`config.mk`:
```
export PLATFORM = asap7
export DESIGN_NAME = icache
export DESIGN_NICKNAME = d
export VERILOG_FILES = /design/src/rtl/icache.sv
export SDC_FILE = /design/constraint.sdc
export NUM_CORES = 1
export LEC_CHECK = 0
export ABC_AREA = 1
export BUFFER_PORTS_ARGS = -buffer_cell BUFx2_ASAP7_75t_R
export CORE_MARGIN = 3
export CORE_UTILIZATION = 34
export CORNER = TC
export CTS_CLUSTER_DIAMETER = 50
export DETAILED_ROUTE_END_ITERATION = 8
export PLACE_DENSITY = 0.57
export REMOVE_ABC_BUFFERS = 1
export SKIP_CTS_REPAIR_TIMING = 1
export SYNTH_ARGS = -nofsm -noshare
export SYNTH_HDL_FRONTEND = slang
export SYNTH_SLANG_ARGS = --single-unit
```
`constraint.sdc`:
```
# times in ps, capacitances in fF
create_clock -name clkIn -period 622 [get_ports clkIn]
set_input_delay 124.4 -clock clkIn [delete_from_list [all_inputs] [get_ports clkIn]]
set_output_delay 124.4 -clock clkIn [all_outputs]
set_load 2 [all_outputs]
```
`src/rtl/icache.sv`:
```
// ---------------------------------------------------------------------------
// icache -- direct-mapped, one-word-per-line instruction cache
//
// Serves fetch requests from the fetch unit. A hit returns its word one cycle
// after the request. A miss hands a word-aligned address to the memory
// controller, waits for the returned word, fills the line, and forwards the
// word to the fetch unit. A branch-misprediction rollback discards an idle
// request at once. During an outstanding miss it lets the fill finish but
// suppresses delivery of the word.
//
// Parameters
//   LINES        number of lines (power of two, 2..256)
//
// Ports
//   clkIn        system clock, rising edge
//   rstIn        asynchronous active-low reset
//   rdyIn        global ready; low freezes every register
//   rollback     branch-misprediction flush
//   fetchValid   fetch unit presents fetchPC this cycle
//   fetchPC      PC to fetch (bits [1:0] ignored)
//   icReady      block is idle and accepts a request
//   instValid    one-cycle pulse, inst holds a delivered word
//   inst         delivered instruction word
//   iFlag        fetch request to the memory controller
//   iAddr        word-aligned miss address to the memory controller
//   iDone        memory controller finished; Loaded is valid
//   Loaded       word returned by the memory controller
//   hitCnt       accepted hits   (only with ICACHE_STAT_EN)
//   missCnt      accepted misses (only with ICACHE_STAT_EN)
//
// Optional feature macro: ICACHE_STAT_EN adds the hit/miss counters.
// ---------------------------------------------------------------------------
module icache #(
  parameter int LINES = 16
) (
  input  logic        clkIn,
  input  logic        rstIn,
  input  logic        rdyIn,
  input  logic        rollback,
  input  logic        fetchValid,
  input  logic [31:0] fetchPC,
  output logic        icReady,
  output logic        instValid,
  output logic [31:0] inst,
  output logic        iFlag,
  output logic [31:0] iAddr,
  input  logic        iDone,
  input  logic [31:0] Loaded
`ifdef ICACHE_STAT_EN
  ,
  output logic [31:0] hitCnt,
  output logic [31:0] missCnt
`endif
);

  localparam int IDX  = $clog2(LINES);
  localparam int TAGW = 30 - IDX;

  typedef enum logic [1:0] {
    IDLE = 2'd0,
    MISS = 2'd1,
    KILL = 2'd2
  } state_t;

  state_t state;
  state_t state_next;

  logic [LINES-1:0] valid_bits;
  logic [TAGW-1:0]  tag_mem  [LINES];
  logic [31:0]      data_mem [LINES];

  logic [IDX-1:0]  fetch_idx;
  logic [TAGW-1:0] fetch_tag;
  logic [IDX-1:0]  fill_idx;
  logic [TAGW-1:0] fill_tag;
  logic            hit;

  logic        inst_valid_next;
  logic [31:0] inst_next;
  logic        iflag_next;
  logic [31:0] iaddr_next;
  logic        fill_en;
  logic        hit_evt;
  logic        miss_evt;

  // The byte-offset bits carry no information for a word cache.
  logic unused_bits;
  assign unused_bits = ^{fetchPC[1:0], iAddr[1:0], hit_evt, miss_evt};

  // The pending miss address doubles as the latched PC, so the fill
  // index and tag come from iAddr rather than from a separate register.
  assign fetch_idx = fetchPC[IDX+1:2];
  assign fetch_tag = fetchPC[31:IDX+2];
  assign fill_idx  = iAddr[IDX+1:2];
  assign fill_tag  = iAddr[31:IDX+2];
  assign hit       = valid_bits[fetch_idx] && (tag_mem[fetch_idx] == fetch_tag);

  assign icReady = (state == IDLE);

  // Next-state and next-output logic. When rdyIn is low, everything keeps
  // its value and the inputs are not looked at. A rollback that arrives in
  // the same cycle as iDone during MISS is treated like a kill: the line is
  // still filled, but the stale word is not delivered.
  always_comb begin
    state_next      = state;
    inst_valid_next = 1'b0;
    inst_next       = inst;
    iflag_next      = iFlag;
    iaddr_next      = iAddr;
    fill_en         = 1'b0;
    hit_evt         = 1'b0;
    miss_evt        = 1'b0;

    if (!rdyIn) begin
      inst_valid_next = instValid;
    end else begin
      case (state)
        IDLE: begin
          if (rollback) begin
            state_next = IDLE;
          end else if (fetchValid) begin
            if (hit) begin
              inst_valid_next = 1'b1;
              inst_next       = data_mem[fetch_idx];
              hit_evt         = 1'b1;
            end else begin
              iflag_next = 1'b1;
              iaddr_next = {fetchPC[31:2], 2'b00};
              state_next = MISS;
              miss_evt   = 1'b1;
            end
          end
        end
        MISS: begin
          if (iDone) begin
            fill_en    = 1'b1;
            iflag_next = 1'b0;
            state_next = IDLE;
            if (!rollback) begin
              inst_valid_next = 1'b1;
              inst_next       = Loaded;
            end
          end else if (rollback) begin
            state_next = KILL;
          end
        end
        KILL: begin
          if (iDone) begin
            fill_en    = 1'b1;
            iflag_next = 1'b0;
            state_next = IDLE;
          end
        end
        default: begin
          state_next = IDLE;
          iflag_next = 1'b0;
        end
      endcase
    end
  end

  // State and control registers, plus the valid bits. Reset drops any
  // outstanding fetch, so an iDone that arrives after it lands in IDLE
  // and is ignored.
  always_ff @(posedge clkIn or negedge rstIn) begin
    if (!rstIn) begin
      state      <= IDLE;
      instValid  <= 1'b0;
      inst       <= 32'd0;
      iFlag      <= 1'b0;
      iAddr      <= 32'd0;
      valid_bits <= '0;
    end else begin
      state     <= state_next;
      instValid <= inst_valid_next;
      inst      <= inst_next;
      iFlag     <= iflag_next;
      iAddr     <= iaddr_next;
      if (fill_en) begin
        valid_bits[fill_idx] <= 1'b1;
      end
    end
  end

  // Tag and data storage. These need no reset because the valid bits gate
  // every use of them. A fill overwrites whatever the line held before.
  always_ff @(posedge clkIn) begin
    if (fill_en) begin
      tag_mem[fill_idx]  <= fill_tag;
      data_mem[fill_idx] <= Loaded;
    end
  end

`ifdef ICACHE_STAT_EN
  // Free-running statistics counters. They count only accepted requests,
  // so requests that are frozen, rolled back, or ignored are not counted.
  always_ff @(posedge clkIn or negedge rstIn) begin
    if (!rstIn) begin
      hitCnt  <= 32'd0;
      missCnt <= 32'd0;
    end else begin
      if (hit_evt) begin
        hitCnt <= hitCnt + 32'd1;
      end
      if (miss_evt) begin
        missCnt <= missCnt + 32'd1;
      end
    end
  end
`endif

endmodule

```
==> flow_summary_export.csv, run 1 <==
group,metric,value,unit
layout,area_growth,4.56,%
pwr,swShare,29.2,%
sta,tightest_slew,271,ps
detailed_routing,wl_m4,1520,um
sta,slew_headroom,15.3,%
layout,fillCellCount,10100,
sta,hold_viol,0,
critical_path,required,703,ps
detailed_routing,wl_m3,9090,um
detailed_routing,routed_wl,19000,um
global_route,overflow,0,
sta,setup-tns-final,0,ps
global_route,grt_usage,7.91,%
detailed_routing,avgViaCountPerCell,8.00,
pwr,seq_power_share,48.3,%
sta,setup_viol,0,
synth,synth_area,748,sq um
layout,regArea,302,sq um
run_status,status,"finished, final reports clean",
layout,drive_above_1_share,18.5,%
placed_design,port_buffers,132,
sta,period_minus_slack,569,ps
global_route,grt_max_degree,141,
sta,rsz0062_at_grt,"false",
sta,hold-worst-slack,33.6,ps
layout,layout_commonest_cell,"NAND2x1",
detailed_routing,vias,51200,
synth,synth_seq_area_share,40.3,%
detailed_routing,drt_iter0_markers,889,
floorplanning,num_io_pins,137,
layout,multi_input_area,383,sq um
detailed_routing,remaining_drc_errors,0,
placed_design,dp_hpwl,11100,um
sta,skew,12.6,ps
synth,yosys_warnings,1,
floorplanning,num_rows,172,
clocking,cts_tree,"done",
synth,ys.flop_type,"DFFHQNx1",
floorplanning,design.core.area,2180,sq um
clocking,clk_latency,98,ps
synth,synthArstFlopShare,8.12,%
detailed_routing,ant_nets,0,
synth,ys_types,35,
pwr,p_leak,0.671,uW
detailed_routing,wl_m2,8000,um
pwr,comb_power_share,27.4,%
synth,synthCells,6029,
floorplanning,start_util,34.4,%
placed_design,place.gp.congestion,0.558,
critical_path,arrival,650,ps
pwr,power.switching,2070,uW
sta,drv_slew,0,
layout,nNetsFinal,5990,
synth,synth-seq-cells,1010,
detailed_routing,detail_route.wl_per_cell,2.98,um
clocking,clkTransAtPathRegs,19,ps
clocking,cts_buffers,54,
critical_path,end_kind,"flop",
sta,fmax,1.76,GHz
floorplanning,die_w,52.9,um
floorplanning,die_area,2800,sq um
detailed_routing,dr.pass1.iters,4,
sta,post-route-period-util,91.5,%
clocking,clock_path_buffers,3,
job,max-cap-violations,0,
layout,diodes,0,
critical_path,critPathKind,"flop to flop",
worst_hold_path,hold_path.class,"primary input to asynchronous set/reset pin",
pwr,power_density,9080,nW/um^2
pwr,clock_power_share,24.3,%
clocking,root_buffer,"BUFx16f",
critical_path,critPathLaunchType,"flop",
critical_path,path_max_fanout,78,
layout,layout_common_cells,"NAND2x1 (935), DFFHQNx1 (928), AO21x1 (882), NOR2x1 (574), OA21x2 (560)",
synth,avgSynthCellArea,0.124,sq um
pwr,p_int,5030,uW
pwr,vdd_drop_max,3660,uV
global_route,grt_pass1_wl,27700,um
floorplanning,die_h,52.9,um
clocking,htree_levels,2,
global_route,grt_pass1_vias,44600,
clocking,clock_sinks,1010,
-- per-layer routing --
layer | GRT usage, % | share of wire, % | vias to the layer above
M7 | 0 | 0 | -
M6 | 0 | 0.074 | 0
M5 | 1.17 | 2.1 | 2
M4 | 1.50 | 8.0 | 211
M3 | 16.1 | 48 | 2367
M2 | 19.5 | 42 | 29300
M1 | - | - | 19300
-- state kept, by name (all words and copies together), names as in the netlist --
register,flops
inst,32
instValid,1
iAddr,30
state,2
valid_bits,16
iFlag,1
tag_mem,416
data_mem,512
-- synth_stat cells (36+ instances only) --
master | n | area, sq um
BUFx3 | 76 | 6.65
OAI21x1 | 320 | 37.3
AND3x1 | 36 | 3.15
DFFHQNx1 | 928 | 271
OA211x2 | 61 | 7.12
AOI21x1 | 394 | 46.0
DFFASRHQNx1 | 82 | 31.1
AND2x2 | 85 | 7.44
NOR2x1 | 574 | 50.2
INVx1 | 497 | 21.7
NAND2x1 | 935 | 81.8
AO21x1 | 882 | 77.2
OA21x2 | 560 | 57.2
OR3x1 | 66 | 5.77
BUFx2 | 433 | 31.6
-- through the flow --
stage	instances	power [uW]	area, sq um	utilization (%)	setup WS, ps
3_3_place_gp	6295	5440	752	34.5	9.49
2_1_floorplan	5578	5130	710	-	-504
5_1_grt	6397	7310	782	35.9	34.7
3_5_place_dp	6295	5450	752	34.5	15.7
6_report	6397	7100	782	35.9	52.7
4_1_cts	6397	7130	782	35.9	72.3
-- critical path, cell delays in order, from the launching register on --
cell and delay [ps]:
DFFASRHQNx1 80, NOR2x1 22, INVx1 10, BUFx3 27, AND2x2 27, INVx1 10, AND3x1 46, INVx1 48
OR4x1 104, BUFx24 64, NAND2x1 33, OA21x2 27
-- logic make-up (layout without fill, tap and decap cells) --
family / after synthesis / in the layout / synth area share, %
flops: 1010 / 1010 / 40.3
xor+xnor: 2 / 2 / 0.0429
compound gates: 2248 / 2248 / 30.6
simple gates: 1735 / 1735 / 20.6
other cells: 2 / 84 / 0.0117
buf+inv: 1032 / 887 / 8.44
-- power by group through the flow --
stage               Combinational [uW]  Sequential, uW  Clock (uW)
detailed placement                1950            3500           0
finish                            1950            3430        1720
global route                      2060            3460        1800
CTS                               1960            3430        1740
floorplan                         1670            3460           0
global placement                  1940            3500           0
-- worst paths after layout --
kind                                      from  slack, ps  depth (start not counted)               end
worst max-delay path                  state[0]         53                         11  data_mem[13][16]
worst min-delay path                     rstIn         34                          1         iAddr[15]
worst max register to register        state[0]         53                         11  data_mem[13][16]
worst min register to register  valid_bits[15]         56                          1    valid_bits[15]
max in group asynchronous                rstIn        456                          2          inst[16]
min in group clkIn                       rdyIn         51                          2         instValid
-- final cells by class --
cell class / count / area share (%)
tap: 431 / 1.61
multi-input combinational: 3985 / 49.0
inverter: 499 / 2.85
clock buffer: 85 / 3.59
clock inverter: 17 / 0.291
timing repair buffer: 286 / 3.64
sequential: 1010 / 38.6
tie: 84 / 0.470
(Power assumes the default switching activity.)
==> run 2: changes to the inputs <==
--- a/config.mk
+++ b/config.mk
@@ -10,9 +10,11 @@
 export CORE_MARGIN = 3
 export CORE_UTILIZATION = 34
 export CORNER = TC
+export CTS_BUF_LIST = BUFx8_ASAP7_75t_R BUFx16f_ASAP7_75t_R
 export CTS_CLUSTER_DIAMETER = 50
 export DETAILED_ROUTE_END_ITERATION = 8
 export PLACE_DENSITY = 0.57
+export RECOVER_POWER = 50
 export REMOVE_ABC_BUFFERS = 1
 export SKIP_CTS_REPAIR_TIMING = 1
 export SYNTH_ARGS = -nofsm -noshare
==> run 2 against run 1 <==
  * The flow now finishes with violations (capacitance limit, slew limit)
  * Count of clock-buffer cells in the layout fell by 20
  * Total power fell by 4.5%
  * Die area did not move
  * Worst setup slack got worse by 11 ps
  * Sequential share of layout area rose by 0.42 points
  * Clock power fell by 18%
  * First-iteration DRC count rose by 3.3%
  * Clock skew rose by 0.55 ps
  * Combinational power barely moved
  * Sequential power barely moved
  * Utilization fell by 0.39 points
  * Critical path depth did not move
  * Critical endpoint unchanged
==> flow_summary_export.csv, run 2 (synthesis results as in run 1) <==
group,metric,value,unit
run_status,status,"finished with violations",
detailed_routing,ant_nets,0,
layout,regMostFlops,"data_mem",
critical_path,critPathSlowestCell,"OR4x1",
critical_path,crit_family,"simple AND/OR/NAND/NOR gates",
layout,layout_commonest_cell,"NAND2x1",
critical_path,critPathLaunchType,"flop",
detailed_routing,dr.pass1.iters,4,
layout,nNetsFinal,5990,
floorplanning,die_area,2800,sq um
sta,hold-worst-slack,53.3,ps
clocking,cts_buffers,54,
detailed_routing,vias,51400,
sta,worst_slack,42.0,ps
sta,hold_viol,0,
floorplanning,num_io_pins,137,
detailed_routing,remaining_drc_errors,0,
detailed_routing,avgViaCountPerCell,8.03,
placed_design,place.gp.congestion,0.558,
clocking,clk_latency,92,ps
clocking,clkTransAtPathRegs,19,ps
sta,fmax,1.72,GHz
floorplanning,design.core.area,2180,sq um
critical_path,crit_chain,"NOR2x1 -> INVx1 -> BUFx2 -> AND2x2 -> INVx1 -> AND3x1 -> INVx1 -> OR4x1 -> BUFx24 -> NAND2x1 -> OA21x2",
layout,stdcell_count,6397,
clocking,htree_levels,2,
job,max-cap-violations,1,
run_status,violations,"capacitance limit, slew limit",
placed_design,port_buffers,132,
clocking,cts_tree,"done",
floorplanning,num_rows,172,
critical_path,required,698,ps
layout,area_growth,3.42,%
detailed_routing,detail_route.wl_per_cell,2.98,um
critical_path,max_stage_delay,104,ps
pwr,p_leak,0.654,uW
sta,slew_headroom,-20.7,%
sta,rsz0062_at_grt,"false",
sta,setup-tns-final,0,ps
placed_design,pre_cts_slack,15.7,ps
critical_path,crit_top_cell,"INVx1",
worst_hold_path,hold_path.class,"primary input to asynchronous set/reset pin",
global_route,grt_pass1_vias,44600,
clocking,clock_sinks,1010,
clocking,clock_path_buffers,3,
placed_design,place_inst,6295,
layout,reg_top3,"data_mem: 512 flops, tag_mem: 416 flops, inst: 32 flops",
layout,diodes,0,
layout,largest_reg_flops,512,
global_route,grt_pass1_wl,27700,um
pwr,power_density,8770,nW/um^2
layout,drive_above_1_share,18.3,%
global_route,grt_max_degree,141,
global_route,overflow,0,
global_route,grt_usage,7.91,%
critical_path,critPathKind,"flop to flop",
detailed_routing,drt_iter0_markers,918,
sta,period_minus_slack,580,ps
floorplanning,start_util,34.4,%
sta,post-route-period-util,93.2,%
critical_path,arrival,656,ps
sta,tightest_slew,386,ps
floorplanning,die_h,52.9,um
sta,skew,13.1,ps
pwr,vdd_drop_max,3620,uV
placed_design,dp_hpwl,11100,um
layout,final_area,773,sq um
floorplanning,die_w,52.9,um
critical_path,path_max_fanout,78,
sta,drv_slew,210,
placed_design,place_area,752,sq um
critical_path,end_kind,"flop",
layout,layout_common_cells,"NAND2x1 (935), DFFHQNx1 (928), AO21x1 (882), NOR2x1 (574), OA21x2 (560)",
clocking,root_buffer,"BUFx16f",
detailed_routing,routed_wl,19000,um
sta,setup_viol,0,
critical_path,cp.buffers_inverters,5,
[run 2: area by class of cell]
type | count | area (sq um)
clock inverters | 37 | 3.30
inverters | 499 | 22.2
fillers | 10200 | 1400
multi-input cells | 3985 | 383
flip-flops and latches | 1010 | 302
repair buffers | 286 | 27.3
clock buffers | 65 | 19.7
well taps | 431 | 12.6
tie cells | 84 | 3.67
[run 2: final timing paths]
path                           startpoint                to  slack [ps]  depth (start not counted)
setup / recovery                 state[0]  data_mem[13][16]          42                         11
hold / removal                      rstIn         iAddr[15]          53                          1
setup reg to reg                 state[0]  data_mem[13][16]          42                         11
hold reg to reg            valid_bits[15]    valid_bits[15]          55                          1
max in group asynchronous           rstIn          inst[16]         345                          2
min in group clkIn         valid_bits[15]    valid_bits[15]          55                          1
[run 2: per-layer routing]
layer	vias up	routed length, um	GRT usage (%)
M5	2	401	1.16
M6	0	0	0
M7	-	0	0
M4	197	1510	1.50
M2	29500	8020	19.4
M3	2362	9110	16.1
M1	19300	-	-
[run 2: power breakdown]
group          leakage [uW]  total, uW  internal [uW]  switching, uW
combinational         0.403       1950           1020            925
sequential            0.217       3430           2990            433
clock                0.0339       1410            696            710
total                 0.654       6780           4710           2070
[run 2: worst reg2reg max path: cells and delay by family, from the launching register on]
family	cells	stage delay [ps]
and+or+nand+nor	5	286
buffers and inverters	5	170
DFF	1	81
AOI/OAI and AO/OA	1	27
[run 2: per-stage QoR]
step | total power, uW | util (%)
final | 6780 | 35.5
after global routing | 6990 | 35.5
after CTS | 6810 | 35.6
after detailed placement | 5450 | 34.5
after global placement | 5440 | 34.5
after floorplan | 5130 | -
==> run 3: changes to the inputs <==
--- a/config.mk
+++ b/config.mk
@@ -5,7 +5,6 @@
 export SDC_FILE = /design/constraint.sdc
 export NUM_CORES = 1
 export LEC_CHECK = 0
-export ABC_AREA = 1
 export BUFFER_PORTS_ARGS = -buffer_cell BUFx2_ASAP7_75t_R
 export CORE_MARGIN = 3
 export CORE_UTILIZATION = 34
==> run 3 against run 2 <==
  * The run ends with slew limit unresolved
  * Non-clock buffer count rose by 40
  * Flip-flop and latch count did not move
  * Clock skew fell by 1.0 ps
  * Synthesized cell count fell by 4.7%
  * Combinational power fell by 7%
  * Critical endpoint is now inst[12]
==> flow_summary_export.csv, run 3 <==
group,metric,value,unit
run_status,status,"finished with violations",
run_status,violations,"slew limit",
clocking,clock_path_buffers,3,
clocking,cts_buffers,54,
synth,synth.top_cell.area_share,37.6,%
detailed_routing,detail_route.wl_per_cell,3.14,um
synth,synth_seq_area_share,41.9,%
layout,layout_commonest_cell,"DFFHQNx1",
synth,synthTopCellsByCount,"DFFHQNx1 (928), NAND2x1 (886), AO21x1 (703)",
synth,ys.flop_type,"DFFHQNx1",
critical_path,path_max_fanout,88,
detailed_routing,avgViaCountPerCell,8.44,
floorplanning,num_rows,169,
placed_design,pre_cts_slack,-22.1,ps
layout,multi_input_area,351,sq um
detailed_routing,dr.pass1.iters,5,
sta,period_minus_slack,576,ps
detailed_routing,routed_wl,19100,um
sta,hold-worst-slack,51.5,ps
synth,synth_top_area_cell,"DFFHQNx1",
clocking,cts_tree,"done",
layout,final_area,745,sq um
floorplanning,start_util,34.3,%
pwr,p_leak,0.668,uW
synth,yosys_warnings,1,
critical_path,reg2regPathDepth,8,
floorplanning,die_h,52,um
global_route,grt_max_degree,150,
synth,ys_types,41,
critical_path,end_kind,"flop",
detailed_routing,remaining_drc_errors,0,
sta,rsz0062_at_grt,"false",
detailed_routing,drt_iter0_markers,1268,
clocking,clock_sinks,1010,
pwr,seq_power_share,50.1,%
critical_path,rrSetupSlack,54,ps
clocking,clkTransAtPathRegs,17,ps
sta,post-route-period-util,92.7,%
placed_design,place.gp.congestion,0.557,
synth,synth_area_leaders,"DFFHQNx1 (38%), NAND2x1 (11%), AO21x1 (8.5%)",
pwr,p_int,4670,uW
critical_path,rr_startpoint,"state[0]",
critical_path,crit_chain,"BUFx8 -> BUFx10 -> BUFx10 -> BUFx24 -> OA211x2 -> OR3x1 -> OA211x2 -> OA21x2 -> AO21x1 -> OR4x1 -> AND3x1",
sta,worst_slack,45.6,ps
critical_path,critPathSlowestCell,"OA211x2",
critical_path,endpoint,"inst[12]",
sta,hold_viol,0,
pwr,swShare,28.5,%
synth,synthCells,5746,
sta,slew_headroom,-5.53,%
synth,avgSynthCellArea,0.125,sq um
pwr,clock_power_share,22.0,%
worst_hold_path,hold_path.class,"primary input to asynchronous set/reset pin",
pwr,power_density,8760,nW/um^2
pwr,vdd_drop_max,3450,uV
sta,drv_slew,43,
layout,stdcell_count,6091,
placed_design,place_area,723,sq um
floorplanning,design.core.area,2100,sq um
floorplanning,die_w,52,um
layout,fillCellCount,9873,
layout,drive_above_1_share,26.1,%
global_route,overflow,0,
clocking,htree_levels,2,
pwr,power,6530,uW
layout,largest_reg_flops,512,
pwr,comb_power_share,27.9,%
layout,regArea,302,sq um
global_route,grt_usage,8.09,%
pwr,power.switching,1860,uW
synth,synth.most_common_cell,"DFFHQNx1",
clocking,clk_latency,93,ps
critical_path,critPathKind,"primary input to flop",
synth,synth-seq-cells,1010,
critical_path,reg2reg_to,"tag_mem[4][10]",
critical_path,max_stage_delay,72,ps
placed_design,port_buffers,132,
synth,synthArstFlopShare,8.12,%
placed_design,place_inst,5988,
sta,tightest_slew,338,ps
layout,layout_common_cells,"DFFHQNx1 (928), NAND2x1 (886), AO21x1 (703), INVx1 (515), OA21x2 (460)",
critical_path,critPathLaunch,"fetchPC[2]",
critical_path,arrival,658,ps
clocking,root_buffer,"BUFx16f",
layout,nNetsFinal,5693,
sta,fmax,1.73,GHz
detailed_routing,vias,51400,
layout,area_growth,3.61,%
layout,regMostFlops,"data_mem",
sta,skew,12.1,ps
layout,reg_top3,"data_mem: 512 flops, tag_mem: 416 flops, inst: 32 flops",
detailed_routing,ant_nets,0,
layout,diodes,0,
placed_design,dp_hpwl,11500,um
critical_path,required,703,ps
global_route,grt_pass1_wl,27500,um
sta,setup_viol,0,
global_route,grt_pass1_vias,44100,
synth,synth_area,719,sq um
floorplanning,die_area,2700,sq um
job,max-cap-violations,0,
critical_path,critPathLaunchType,"primary input",
floorplanning,num_io_pins,137,
[run 3: cells by family (layout without fill, tap and decap cells)]
kind of cell	after synthesis	in the layout	synth area share (%)
compound gates	1772	1772	25.7
buf+inv	1098	938	9.27
xor+xnor	5	5	0.111
other cells	2	84	0.0122
flops	1010	1010	41.9
fa+ha+maj	1	1	0.0182
simple gates	1858	1858	22.9
[run 3: layout make-up]
| class | count | share of cell area, % |
|---|---|---|
| Multi-Input combinational cell | 3636 | 47.1 |
| Sequential cell | 1010 | 40.5 |
| Timing Repair Buffer | 326 | 4.17 |
| Inverter | 511 | 3.02 |
| Clock buffer | 71 | 2.82 |
| Tap cell | 423 | 1.65 |
| Tie cell | 84 | 0.493 |
| Clock inverter | 30 | 0.291 |
[run 3: power by group through the flow]
| stage | Sequential (uW) | Clock [uW] | Combinational (uW) |
|---|---|---|---|
| finish | 3280 | 1440 | 1820 |
| global route | 3300 | 1500 | 1910 |
| CTS | 3280 | 1450 | 1820 |
| detailed placement | 3350 | 0 | 1810 |
| global placement | 3350 | 0 | 1800 |
| floorplan | 3320 | 0 | 1510 |
[run 3: worst min-delay path by stage]
stage / to / cells past startpoint / start
3_3_place_gp: iAddr[10] / 1 / iAddr[10]
3_5_place_dp: iAddr[30] / 1 / iAddr[30]
4_1_cts: iAddr[28] / 1 / rstIn
2_1_floorplan: iAddr[10] / 1 / iAddr[10]
6_report: iAddr[28] / 1 / rstIn
5_1_grt: iAddr[28] / 1 / rstIn
[run 3: stage by stage]
| step | setup TNS, ps | util [%] |
|---|---|---|
| 3_3_place_gp | -398 | 34.5 |
| 4_1_cts | 0 | 35.6 |
| 5_1_grt | 0 | 35.5 |
| 3_5_place_dp | -589 | 34.5 |
| 6_report | 0 | 35.5 |
| 2_1_floorplan | -250992 | - |
[run 3: routing by layer]
metal	vias to the layer above	wire (um)	global-route usage [%]
M1	19000	-	-
M2	29500	7870	19.5
M3	2657	9280	16.7
M5	6	406	1.28
M4	254	1570	1.58
M6	2	2	0
M7	-	6	0
[run 3: critical path, delay by kind of cell]
| family | cells | cell delay, ps |
|---|---|---|
| AO/OA/AOI/OAI | 4 | 157 |
| AND/OR/NAND/NOR | 3 | 87 |
| buffers and inverters | 4 | 175 |
